## src/rtl/rng_pkg.sv

```systemverilog
// rng_pkg: shared types and constants for the LFSR word scheduler.
package rng_pkg;
    typedef enum logic {IDLE, SERVE} state_t;
    localparam int LFSR_W      = 16;
    localparam int LFSR_PERIOD = 65535;
endpackage

```

## src/rtl/rr_pick.sv

```systemverilog
// rr_pick: combinational round-robin picker, first set request at/after ptr with wrap.
module rr_pick #(
    parameter int N = 4
) (
    input  logic [N-1:0]         i_req,
    input  logic [$clog2(N)-1:0] i_ptr,
    output logic [N-1:0]         o_gnt,
    output logic [$clog2(N)-1:0] o_idx,
    output logic                 o_any
);
    localparam int IW = $clog2(N);
    logic [IW:0] w_s;
    always_comb begin
        w_s   = '0;
        o_idx = '0;
        o_any = 1'b0;
        // Walk offsets from the far end so the closest request to ptr wins last.
        for (int k = N - 1; k >= 0; k--) begin
            w_s = {1'b0, i_ptr} + (IW+1)'(k);
            w_s = (w_s >= (IW+1)'(N)) ? w_s - (IW+1)'(N) : w_s;
            if (i_req[w_s[IW-1:0]]) begin
                o_any = 1'b1;
                o_idx = w_s[IW-1:0];
            end
        end
        o_gnt = o_any ? (N'(1) << o_idx) : '0;
    end
endmodule

```

## src/rtl/rng_sched.sv

```systemverilog
// rng_sched: round-robin sharing of one LFSR stream, each word consumed once, epoch counting.
// Define RNG_SCHED_BURST_EN to allow up to BURST_LEN words per grant; otherwise one word per grant.
module rng_sched
    import rng_pkg::*;
#(
    parameter int NUM_REQ   = 4,
    parameter int BURST_LEN = 4,
    parameter int PERIOD    = LFSR_PERIOD,
    parameter int EPOCH_W   = 8
) (
    input  logic                       clk_i,
    input  logic                       rst_i,
    input  logic [NUM_REQ-1:0]         req_i,
    input  logic                       hold_i,
    input  logic [LFSR_W-1:0]          lfsr_i,
    output logic                       lfsr_en_o,
    output logic [NUM_REQ-1:0]         gnt_o,
    output logic [LFSR_W-1:0]          rnd_o,
    output logic                       rnd_valid_o,
    output logic [$clog2(NUM_REQ)-1:0] rnd_id_o,
    output logic                       epoch_tick_o,
    output logic [EPOCH_W-1:0]         epoch_cnt_o
);
    localparam int IW = $clog2(NUM_REQ);

    state_t               r_state, w_next;
    logic [IW-1:0]        r_ptr, r_owner, w_idx, w_owner_inc;
    logic [NUM_REQ-1:0]   w_onehot;
    logic [15:0]          r_word_cnt;
    logic                 w_any, w_start, w_deliver, w_release, w_last, w_end, w_wrap;

    rr_pick #(.N(NUM_REQ)) u_pick (
        .i_req (req_i),
        .i_ptr (r_ptr),
        .o_gnt (w_onehot),
        .o_idx (w_idx),
        .o_any (w_any)
    );

`ifdef RNG_SCHED_BURST_EN
    localparam int BW = $clog2(BURST_LEN + 1);
    logic [BW-1:0] r_burst;
    always_ff @(posedge clk_i or negedge rst_i) begin
        if (!rst_i) r_burst <= '0;
        else        r_burst <= w_start ? '0 : w_deliver ? r_burst + BW'(1) : r_burst;
    end
    assign w_last = w_deliver && (r_burst == BW'(BURST_LEN - 1));
`else
    assign w_last = w_deliver;
`endif

    always_comb begin
        w_start     = (r_state == IDLE) && !hold_i && w_any;
        w_deliver   = (r_state == SERVE) && !hold_i && req_i[r_owner];
        w_release   = (r_state == SERVE) && !hold_i && !req_i[r_owner];
        w_end       = w_release || w_last;
        w_owner_inc = (r_owner == IW'(NUM_REQ - 1)) ? '0 : r_owner + IW'(1);
        w_wrap      = (r_word_cnt == 16'(PERIOD - 1));
        w_next      = w_start ? SERVE : w_end ? IDLE : r_state;
        lfsr_en_o   = w_deliver;
    end

    always_ff @(posedge clk_i or negedge rst_i) begin
        if (!rst_i) r_state <= IDLE;
        else        r_state <= w_next;
    end

    always_ff @(posedge clk_i or negedge rst_i) begin
        if (!rst_i) begin
            r_ptr        <= '0;
            r_owner      <= '0;
            r_word_cnt   <= '0;
            gnt_o        <= '0;
            rnd_o        <= '0;
            rnd_valid_o  <= 1'b0;
            rnd_id_o     <= '0;
            epoch_tick_o <= 1'b0;
            epoch_cnt_o  <= '0;
        end else begin
            rnd_valid_o  <= w_deliver;
            epoch_tick_o <= w_deliver && w_wrap;
            if (w_start) begin
                gnt_o   <= w_onehot;
                r_owner <= w_idx;
            end
            if (w_end) begin
                gnt_o <= '0;
                r_ptr <= w_owner_inc;
            end
            if (w_deliver) begin
                rnd_o      <= lfsr_i;
                rnd_id_o   <= r_owner;
                r_word_cnt <= w_wrap ? '0 : r_word_cnt + 16'd1;
                if (w_wrap) epoch_cnt_o <= epoch_cnt_o + EPOCH_W'(1);
            end
        end
    end
endmodule

```

## config.mk

```make
export PLATFORM = asap7
export DESIGN_NAME = rng_sched
export DESIGN_NICKNAME = d
export VERILOG_FILES = /design/src/rtl/rng_pkg.sv /design/src/rtl/rr_pick.sv /design/src/rtl/rng_sched.sv
export SDC_FILE = /design/constraint.sdc
export NUM_CORES = 1
export LEC_CHECK = 0
export BUFFER_PORTS_ARGS = -buffer_cell BUFx2_ASAP7_75t_R
export CORE_ASPECT_RATIO = 0.5
export CORE_MARGIN = 1
export CORE_UTILIZATION = 56
export CORNER = TC
export DETAILED_ROUTE_END_ITERATION = 8
export PLACE_DENSITY_LB_ADDON = 0.3
export SLEW_MARGIN = 20
export SYNTH_ARGS = -nofsm -noshare
export SYNTH_HDL_FRONTEND = slang
export SYNTH_SLANG_ARGS = --single-unit
```

## constraint.sdc

```tcl
# times in ps, capacitances in fF
create_clock -name clk_i -period 390 [get_ports clk_i]
set_clock_uncertainty 10 [all_clocks]
set_input_delay 58.5 -clock clk_i [delete_from_list [all_inputs] [get_ports clk_i]]
set_output_delay 58.5 -clock clk_i [all_outputs]
set_load 0.5 [all_outputs]
```

==> results of run 1 <==
area by class of cell:
class	count	area [um2]	share of cell area [%]
timing repair buffer	63	5.09	10.6
tap	42	1.22	2.55
sequential	53	20.1	41.9
tie	53	2.32	4.83
clock inverter	1	0.0875	0.182
inverter	51	2.23	4.65
multi-input combinational	157	16.3	33.9
clock buffer	6	0.685	1.43
logic make-up (layout without fill, tap and decap cells):
group	count (synthesis)	count (layout)	synth area share (%)
AOI/OAI and AO/OA	59	59	16.1
xor gates and xnor gates	8	8	3.40
buffers and inverters	62	121	7.73
DFF	53	53	50.9
other	1	53	0.111
and+or+nand+nor	90	90	21.7
placed cells by master (no fill, tap or decap), drive strengths merged, types with 3 or more instances in the layout:
cell and instances:
OR4 16, AO32 5, INV 52, OR5 6
OR2 8, OA21 9, AND2 20, NOR2 4
AND3 14, OR3 15, AO21 25, DFFASRHQN 53
OAI21 11, BUF 69, TIEHI 53, NAND2 3
XNOR2 8
worst min path at each step:
stage               from        endpoint  cells past startpoint
2_1_floorplan      rst_i  epoch_cnt_o[0]                      0
3_3_place_gp    gnt_o[0]        gnt_o[0]                      1
3_5_place_dp    gnt_o[0]        gnt_o[0]                      1
4_1_cts        lfsr_i[4]        rnd_o[4]                      2
5_1_grt        lfsr_i[7]        rnd_o[7]                      2
6_report       lfsr_i[2]        rnd_o[2]                      2
timing repair:
action,CTS,global route
resized for setup,0,0
hold endpoints to repair,0,6
hold buffers,0,2
through the flow:
stage               hold slack (ps)  worst slack (ps)  util, %  std cells  area [um2]
finish                         6.95              33.3     71.6        426        48.0
global route                   3.63              20.6     71.6        426        48.0
CTS                            6.03              32.4     70.5        422        47.3
detailed placement             49.8              75.2     69.3        415        46.5
global placement               47.1              80.9     69.3        415        46.5
floorplan                      27.3              90.4        -        325        41.7
layer usage:
| layer | part of all wire, % | vias up | wire length, um | track usage [%] |
|---|---|---|---|---|
| M1 | - | 1079 | - | - |
| M2 | 36 | 1519 | 260 | 18.2 |
| M3 | 46 | 227 | 334 | 16.4 |
| M4 | 13 | 36 | 97 | 3.49 |
| M5 | 4.2 | 0 | 30 | 2.66 |
| M6 | 0 | 0 | 0 | 0 |
| M7 | 0 | - | 0 | 0 |
worst reg2reg max path, delay by kind of cell (launching register included):
kind          cells  stage delay, ps
flops             1              75
xor+xnor          1              15
simple gates      4             200
sequential cells by signal, summed over array words and instances, names as in the netlist:
name / count
r_state: 1
gnt_o: 4
rnd_id_o: 2
rnd_valid_o: 1
r_ptr: 2
epoch_cnt_o: 8
r_owner: 2
rnd_o: 16
r_word_cnt: 16
epoch_tick_o: 1
power breakdown:
part,internal (mW),total [mW],switching (mW)
Sequential,0.197,0.228,0.0310
Clock,0.0333,0.0818,0.0485
Combinational,0.114,0.209,0.0950
==> results by group, run 1 <==
Yosys
  • Synth top cells by count: 53 x DFFASRHQNx1, 51 x INVx1, 25 x AO21x1, 20 x AND2x2, 16 x OR4x1
  • Post-synthesis sequential area ratio: just over 50%
  • Count of state elements after synthesis: 53
  • Fraction of registers with async set/reset: 100%
  • Main area contributors after synthesis: DFFASRHQNx1 51%, INVx1 5.7%, AO21x1 5.5%
  • Total of warnings raised by yosys: 1
  • Synthesized instance count: 273
  • Distinct cells, synth: 30
  • Syn avg cell area: roughly 0.14 um2
  • Post-Synthesis Cell Area: just under 40 um2
  • Area leader, netlist: DFFASRHQNx1
  • Top FF cell, synth: DFFASRHQNx1
  • Cell with the most instances after synthesis: DFFASRHQNx1
  • Top cell type's share of synthesized area: between 50% and 60%

Worst setup path
  • Slowest cell on crit path: DFFASRHQNx1
  • Critical Path Start Type: flip-flop
  • Crit Path Max Fanout: 10
  • Setup crit start: r_owner[1]
  • R2r endpoint: epoch_cnt_o[6]
  • WS Path Type: flip-flop to output pin
  • R2R Setup Slk: approximately 74 ps
  • Crit path max-delay family: flip-flops
  • Critical path depth in cells: 5
  • Worst path arrival time: just under 300 ps
  • Required @ worst endpoint: between 300 and 400 ps
  • CP Cell Sequence: AND2x2, AO21x1, AOI22x1, INVx1, BUFx2
  • Path depth of the worst reg2reg path: 5
  • R2r startpoint: r_word_cnt[2]
  • WP buf/inv: 2
  • Crit path to: lfsr_en_o
  • Max incr delay on CP: about 75 ps
  • Setup crit end kind: output pin

Floorplan
  • Die Ht: between 7 and 8 um
  • Die Wd: approximately 14 um
  • I/O pins: between 50 and 60
  • Initial Utilization: 58.8%
  • Row count: 21
  • Die Area: 110 um2
  • Core ar.: roughly 67 um2

Timing
  • Setup Viol. Count Final: 0
  • Fin crit period: about 360 ps
  • Max-slew violation count: 0
  • Final Hold Fails: 0
  • Final period utilization: about nine tenths
  • Least-Margin Pin Slew: 91.9 ps
  • Setup TNS: 0 ps
  • Max transition margin: a little under three quarters
  • Peak Freq: 2.80 GHz
  • RSZ-0062 raised after global routing: no

Job
  • Total of max-cap violations: 0

Layout
  • Fin nets: just over 400
  • Diodes inserted: 0
  • Area grow syn2layout: 21.7%
  • FILL cells: 328
  • Proportion of layout cells with a drive suffix above 1: 30.5%

Detailed routing
  • Starting DRT DRC Count: 67
  • Pre-antenna DRT Iters: 4
  • Post-route ant nets: 0
  • Final Routed Wirelength: ~720 um
  • Post-DR vias/cell: approximately 6.7
  • DRC Markers: 0
  • Drt wl/cell: approximately 1.7 um
  • Via count: 2861

Global routing
  • Total grt overflow: 0
  • Vias in the first global route: approximately 2.7k
  • Largest net degree at the start of global routing: 54
  • First-pass GRT wire length: ~1.2 mm
  • GRT Util Overall: under 10%

Clocking
  • Post-CTS Setup Bufs: 0
  • Cts bufs inserted: 5
  • CTS tree: built
  • Worst-path clk slew: roughly 28 ps
  • Maximum buffer depth of the clock tree: 2
  • Clock Latency Late Sink: a little under 60 ps
  • Clk Tree Root Cell: BUFx4
  • CTS sink cnt: 53
  • H-tree Lvls: 2

Place
  • Gpl congestion: roughly 0.54
  • HPWL after DPL: ~540 um
  • I/O Buffers: 55

Run status
  • Status: finished, final reports clean

Power and ir drop
  • Overall power: 0.519 mW
  • Leakage power: 34.0 nW
  • Pwr/cell area: approximately 11000 mW/mm2
  • IR Drop Worst-Case VDD: approximately 4.4 mV

Hold path
  • Hold/Removal Path Class: primary input to flip-flop
Power figures use the tool's default switching activity.
==> inputs of run 2 (changes only) <==
ABC_AREA = 1   (was unset)
CORE_UTILIZATION = 58   (was 56)
CTS_CLUSTER_SIZE = 16   (was unset)
==> run 2 against run 1 <==
  * Clock-buffer cell count rose by 1
  * Combinational power up 120%
  * Critical path depth grew 1
  * Final cell count grew 27%
  * Wire length increased by 17%
  * Register-to-register slack worse by 6 ps
  * Sequential power grew 31%
  * Synthesized cell count is 41% higher
  * Die area increased by 16%
  * Flip-flop and latch count stayed put
  * Setup slack lost 28 ps
==> results by group, run 2 <==
Global routing
  • GRT Util Overall: 8.50% (+0.23 points)
  • Total grt overflow: 0 (unchanged)
  • Largest net degree at the start of global routing: 56 (+3.7%)
  • Vias in the first global route: 3221 (+21%)
  • First-pass GRT wire length: 1.41 mm (+19%)

Worst setup path
  • R2R Setup Slk: 67 ps (-6 ps)
  • Worst path arrival time: 316 ps (+28 ps)
  • Cell repeated most along the worst path: AO21x1
  • Crit path max-delay family: buffers and inverters
  • WS Path Type: flip-flop to output pin
  • Setup crit end kind: output pin
  • Required @ worst endpoint: 322 ps (about the same)
  • WP buf/inv: 3 (+1)
  • CP Cell Sequence: INVx1, AO21x1, AO21x1, AOI21x1, BUFx10, BUFx2
  • Slowest cell on crit path: DFFASRHQNx1
  • Critical Path Start Type: flip-flop
  • Crit Path Max Fanout: 55 (+45)
  • Max incr delay on CP: 75 ps (about the same)

Detailed routing
  • Pre-antenna DRT Iters: 4 (unchanged)
  • DRC Markers: 0 (unchanged)
  • Post-DR vias/cell: 6.35 (-5.4%)
  • Starting DRT DRC Count: 81 (+21%)
  • Via count: 3425 (+20%)
  • Drt wl/cell: 1.56 um (-7.7%)
  • Post-route ant nets: 0 (unchanged)
  • Final Routed Wirelength: 843 um (+17%)

Layout
  • Diodes inserted: 0 (unchanged)
  • Most common cell after layout, fill and taps aside: NOR2x1
  • Area grow syn2layout: 16.7%
  • Fin cells: 539 (+27%)
  • Fin nets: 515 (+27%)
  • FILL cells: 445 (+36%)
  • Top flop regs: r_word_cnt x16, rnd_o x16, epoch_cnt_o x8
  • Proportion of layout cells with a drive suffix above 1: 22.9% (-7.5 points)
  • Commonest non-fill, non-tap cells in the layout: 66 x NOR2x1, 60 x INVx1, 55 x BUFx2

Clocking
  • CTS sink cnt: 53 (unchanged)
  • CTS tree: built
  • Clock Latency Late Sink: 60 ps (+2 ps)
  • Worst-path clk slew: 30 ps (+2 ps)
  • Clk Tree Root Cell: BUFx4
  • Maximum buffer depth of the clock tree: 2 (unchanged)
  • Cts bufs inserted: 5 (unchanged)
  • H-tree Lvls: 2 (unchanged)

Yosys
  • Post-synthesis sequential area ratio: 40.7% (-10 points)
  • Count of state elements after synthesis: 53 (unchanged)
  • Top FF cell, synth: DFFASRHQNx1
  • Post-Synthesis Cell Area: 49.3 um2 (+25%)
  • Top cell type's share of synthesized area: 40.7% (-10 points)
  • Distinct cells, synth: 24 (-20%)
  • Syn avg cell area: 0.128 um2 (-11%)
  • Synth top cells by count: 66 x NOR2x1, 60 x INVx1, 53 x DFFASRHQNx1, 40 x NAND2x1, 40 x OAI21x1
  • Area leader, netlist: DFFASRHQNx1
  • Total of warnings raised by yosys: 1 (unchanged)
  • Fraction of registers with async set/reset: 100% (unchanged)
  • Main area contributors after synthesis: DFFASRHQNx1 41%, NOR2x1 12%, OAI21x1 9.5%
  • Cell with the most instances after synthesis: NOR2x1
  • Synthesized instance count: 384 (+41%)

Place
  • HPWL after DPL: 643 um (+19%)
  • Gpl congestion: 0.531 (-2.5%)
  • I/O Buffers: 55 (unchanged)
  • Placed Cells: 529 (+27%)

Run status
  • Status: finished, final reports clean

Power and ir drop
  • IR Drop Worst-Case VDD: 6.92 mV (+56%)
  • Net Sw Frac: 42.6% (+8.9 points)
  • Combinational power share: 53.7% (+13 points)
  • Clk pwr share: 11.5% (-4.3 points)
  • Int Pwr: 0.493 mW (+43%)
  • Leakage power: 37.5 nW (+10%)
  • Switching pwr: 0.366 mW (+110%)
  • Pwr/cell area: 14900 mW/mm2 (+38%)
  • Seq pwr share: 34.8% (-9.1 points)

Floorplan
  • Die Area: 128 um2 (+16%)
  • Die Wd: 15.0 um (+8.5%)
  • Core ar.: 80.8 um2 (+21%)
  • I/O pins: 56 (unchanged)
  • Initial Utilization: 61.0% (+2.2 points)
  • Row count: 23 (+9.5%)
  • Die Ht: 8.52 um (+7.4%)

Timing
  • Max-slew violation count: 0 (unchanged)
  • Setup TNS: 0 ps (unchanged)
  • Final period utilization: 98.6% (+7.2 points)
  • Least-Margin Pin Slew: 248 ps (+156 ps)
  • Max transition margin: 22.4% (-49 points)
  • Fin crit period: 385 ps (+28.0 ps)
  • Final Hold Fails: 0 (unchanged)
  • RSZ-0062 raised after global routing: no
  • Peak Freq: 2.60 GHz (-7.3%)
  • Setup Viol. Count Final: 0 (unchanged)

Hold path
  • Hold/Removal Path Class: primary input to flip-flop

Job
  • Total of max-cap violations: 0 (unchanged)
==> run 2: cell count changes in the layout (fill, tap and decap cells not counted), moves of 9 or more <==
| cell | previous run | this run |
|---|---|---|
| NOR2x1 | 4 | 66 |
| NAND2x1 | 3 | 40 |
| OAI21x1 | 11 | 40 |
| OR3x1 | 15 | 0 |
| OR4x1 | 16 | 3 |
| XOR2x2 | 0 | 13 |
| AO21x1 | 25 | 36 |
| INVx1 | 51 | 60 |
| OA21x2 | 9 | 0 |
==> run 2: final cells by class <==
cell class / instances / area, um2 / area share, %
Multi-Input combinational cell: 255 / 25.3 / 44.0
Timing Repair Buffer: 61 / 4.65 / 8.08
Inverter: 63 / 2.83 / 4.91
Clock buffer: 7 / 0.919 / 1.60
Sequential cell: 53 / 20.1 / 34.9
Tie cell: 53 / 2.32 / 4.03
Clock inverter: 1 / 0.0875 / 0.152
Tap cell: 46 / 1.34 / 2.33
==> run 2: per-stage QoR <==
stage | power [mW] | util, % | area, um2 | hold slack (ps) | worst slack, ps
floorplan | 0.678 | - | 51.6 | 27.3 | 101
global placement | 0.753 | 69.7 | 56.3 | 61.2 | 68.7
detailed placement | 0.758 | 69.7 | 56.3 | 61.8 | 63.9
CTS | 0.857 | 71.0 | 57.4 | 3.93 | 4.36
global route | 0.893 | 71.2 | 57.6 | 1.36 | 0.950
finish | 0.859 | 71.2 | 57.6 | 4.89 | 5.28
==> run 2: path summary, 6_finish.rpt <==
kind | startpoint | to | cells after the start
min in group asynchronous | rst_i | gnt_o[0] | 1
hold reg to reg | gnt_o[3] | gnt_o[3] | 3
setup / recovery | r_owner[1] | lfsr_en_o | 6
setup reg to reg | r_word_cnt[7] | r_word_cnt[0] | 7
max in group asynchronous | rst_i | r_word_cnt[8] | 1
hold / removal | lfsr_i[11] | rnd_o[11] | 2
==> run 2: timing repair <==
action                     4_1_cts  5_1_grt
setup buffers                    0        2
hold buffers                     0        0
setup endpoints to repair        1        1
gates resized for setup          2        0
==> run 2: logic make-up after synthesis <==
| group | Yosys count | synth area share [%] |
|---|---|---|
| AO/OA/AOI/OAI | 86 | 18.2 |
| XOR/XNOR | 16 | 5.20 |
| buffers and inverters | 75 | 7.80 |
| flip-flops | 53 | 40.7 |
| other | 1 | 0.0887 |
| AND/OR/NAND/NOR | 153 | 28.0 |
==> run 2: power by group through the flow <==
stage	clock network, mW	registers (mW)	logic [mW]
after floorplan	0	0.288	0.390
after global placement	0	0.303	0.450
after detailed placement	0	0.304	0.454
after CTS	0.100	0.299	0.457
after global routing	0.105	0.303	0.485
final	0.0990	0.299	0.461
==> run 2: metal layers <==
layer,track usage (%),wire [um],vias to the layer above
M1,-,-,1355
M2,18.5,312,1820
M3,17.2,410,195
M4,2.26,62,55
M5,3.78,58,0
M6,0,0,0
M7,0,0,-
==> inputs of run 3 (changes only) <==
CORE_UTILIZATION = 59   (was 58)
CTS_BUF_LIST = BUFx8_ASAP7_75t_R   (was unset)
==> run 3 against run 2 <==
  * Final cell count down 0.37%
  * Final area up 0.43%
  * Global-route usage down 0.077 points
  * Clock power down 5.3%
  * Power down 1.2%
  * Maximum frequency up 1.9%
  * Register-to-register slack better by 9 ps
  * Non-clock buffer count unchanged
  * Wire length down 1.4%
  * Largest cell class unchanged
==> results by group, run 3 (synthesis results as in run 2) <==
Run status
  • Status: finished, final reports clean

Global routing
  • First-pass GRT wire length: 1.39 mm (-1.1%)
  • Largest net degree at the start of global routing: 56 (unchanged)
  • Vias in the first global route: 3274 (+1.6%)
  • GRT Util Overall: 8.42% (-0.077 points)
  • Total grt overflow: 0 (unchanged)

Detailed routing
  • Pre-antenna DRT Iters: 2 (-2)
  • Post-DR vias/cell: 6.29 (-0.98%)
  • Drt wl/cell: 1.55 um (-1.1%)
  • Final Routed Wirelength: 831 um (-1.4%)
  • Via count: 3379 (-1.3%)
  • Starting DRT DRC Count: 84 (+3.7%)
  • DRC Markers: 0 (unchanged)
  • Post-route ant nets: 0 (unchanged)

Power and ir drop
  • Overall power: 0.849 mW (-1.2%)
  • IR Drop Worst-Case VDD: 7.21 mV (+4.1%)
  • Leakage power: 37.9 nW (+1.2%)
  • Pwr/cell area: 14700 mW/mm2 (-1.6%)

Timing
  • Max transition margin: 65.3% (+43 points)
  • Final Hold Fails: 0 (unchanged)
  • Setup Viol. Count Final: 0 (unchanged)
  • Peak Freq: 2.65 GHz (+1.9%)
  • RSZ-0062 raised after global routing: no
  • Final period utilization: 96.9% (-1.8 points)
  • Fin crit period: 378 ps (-6.99 ps)
  • Setup TNS: 0 ps (unchanged)
  • Max-slew violation count: 0 (unchanged)
  • Least-Margin Pin Slew: 111 ps (-137 ps)

Clocking
  • CTS sink cnt: 53 (unchanged)
  • Maximum buffer depth of the clock tree: 2 (unchanged)
  • Post-CTS Setup Bufs: 0 (unchanged)
  • Clock Latency Late Sink: 49 ps (-11 ps)
  • Worst-path clk slew: 18 ps (-12 ps)
  • Hold-fix buffers, CTS: 0 (unchanged)
  • Clk Tree Root Cell: BUFx8
  • CTS tree: built
  • H-tree Lvls: 2 (unchanged)
  • Post_cts resized: 0 (-2)
  • Cts bufs inserted: 5 (unchanged)

Layout
  • Top flop regs: r_word_cnt x16, rnd_o x16, epoch_cnt_o x8
  • Proportion of layout cells with a drive suffix above 1: 22.6% (-0.31 points)
  • Area grow syn2layout: 17.2%
  • FF/Latch Area: 20.1 um2 (unchanged)
  • Post-layout instance area: 57.8 um2 (+0.43%)
  • FILL cells: 427 (-4.0%)
  • Fin cells: 537 (-0.37%)
  • Most common cell after layout, fill and taps aside: NOR2x1
  • Fin nets: 515 (unchanged)
  • Diodes inserted: 0 (unchanged)
  • Commonest non-fill, non-tap cells in the layout: 66 x NOR2x1, 60 x INVx1, 55 x BUFx2
  • Multi-input gate area: 25.3 um2 (unchanged)

Place
  • DP Area: 56.3 um2 (unchanged)
  • I/O Buffers: 55 (unchanged)
  • HPWL after DPL: 647 um (+0.65%)
  • Placed Cells: 529 (unchanged)
  • Gpl congestion: 0.540 (+1.6%)

Worst setup path
  • Critical Path Start Type: flip-flop
  • R2R Setup Slk: 76 ps (+9 ps)
  • WS Path Type: flip-flop to output pin
  • Required @ worst endpoint: 322 ps (about the same)
  • Worst path arrival time: 309 ps (-7 ps)
  • Setup crit end kind: output pin
  • Crit Path Max Fanout: 55 (unchanged)

Floorplan
  • Die Wd: 14.9 um (-0.74%)
  • Die Ht: 8.47 um (-0.66%)
  • Row count: 23 (unchanged)
  • Core ar.: 79.8 um2 (-1.2%)
  • Initial Utilization: 61.8% (+0.77 points)
  • I/O pins: 56 (unchanged)
  • Die Area: 126 um2 (-1.4%)

Job
  • Total of max-cap violations: 0 (unchanged)

Hold path
  • Hold/Removal Path Class: primary input to asynchronous set/reset pin
## run 3: cell count changes in the layout (fill, tap and decap cells not counted), sizes merged
cell | before | now
BUF | 68 | 66
## run 3: per-layer routing
metal | global-route usage [%] | vias up | wire (um)
M1 | - | 1353 | -
M2 | 17.5 | 1815 | 300
M3 | 18.3 | 160 | 424
M4 | 2.05 | 51 | 53
M5 | 3.22 | 0 | 53
M6 | 0 | 0 | 0
M7 | 0 | - | 0
## run 3: worst paths after layout
kind,endpoint,cells after the start,start
setup / recovery,lfsr_en_o,6,r_owner[0]
hold / removal,r_owner[1],1,rst_i
setup reg to reg,epoch_cnt_o[7],8,r_word_cnt[7]
hold reg to reg,gnt_o[3],3,gnt_o[3]
max in group asynchronous,r_word_cnt[10],3,rst_i
min in group clk_i,rnd_o[11],2,lfsr_i[11]
## run 3: critical path: stages, from the launching register on
cell,delay [ps]
DFFASRHQNx1,78
INVx1,22
AO21x1,26
AO21x1,23
AOI21x1,22
BUFx10,45
BUFx2,30
## run 3: area by class of cell
| class | instances | share of cell area [%] |
|---|---|---|
| Inverter | 63 | 4.89 |
| Multi-Input combinational cell | 255 | 43.8 |
| Clock buffer | 5 | 1.51 |
| Sequential cell | 53 | 34.7 |
| Tap cell | 46 | 2.32 |
| Tie cell | 53 | 4.01 |
| Clock inverter | 1 | 0.101 |
| Timing Repair Buffer | 61 | 8.60 |
## run 3: through the flow
stage | util [%] | worst slack [ps] | hold slack, ps
3_5_place_dp | 70.6 | 64.3 | 61.4
4_1_cts | 71.8 | 8.66 | 18.5
5_1_grt | 72.5 | 3.86 | 6.59
6_report | 72.5 | 12.3 | 7.30
3_3_place_gp | 70.6 | 68.5 | 61.5
2_1_floorplan | - | 101 | 27.3
## run 3: where the power goes
part           leakage (nW)  total, mW  switching [mW]  internal (mW)
logic                  27.9      0.455           0.244          0.211
clock network          1.24     0.0938          0.0491         0.0447
registers              8.76      0.300          0.0661          0.234
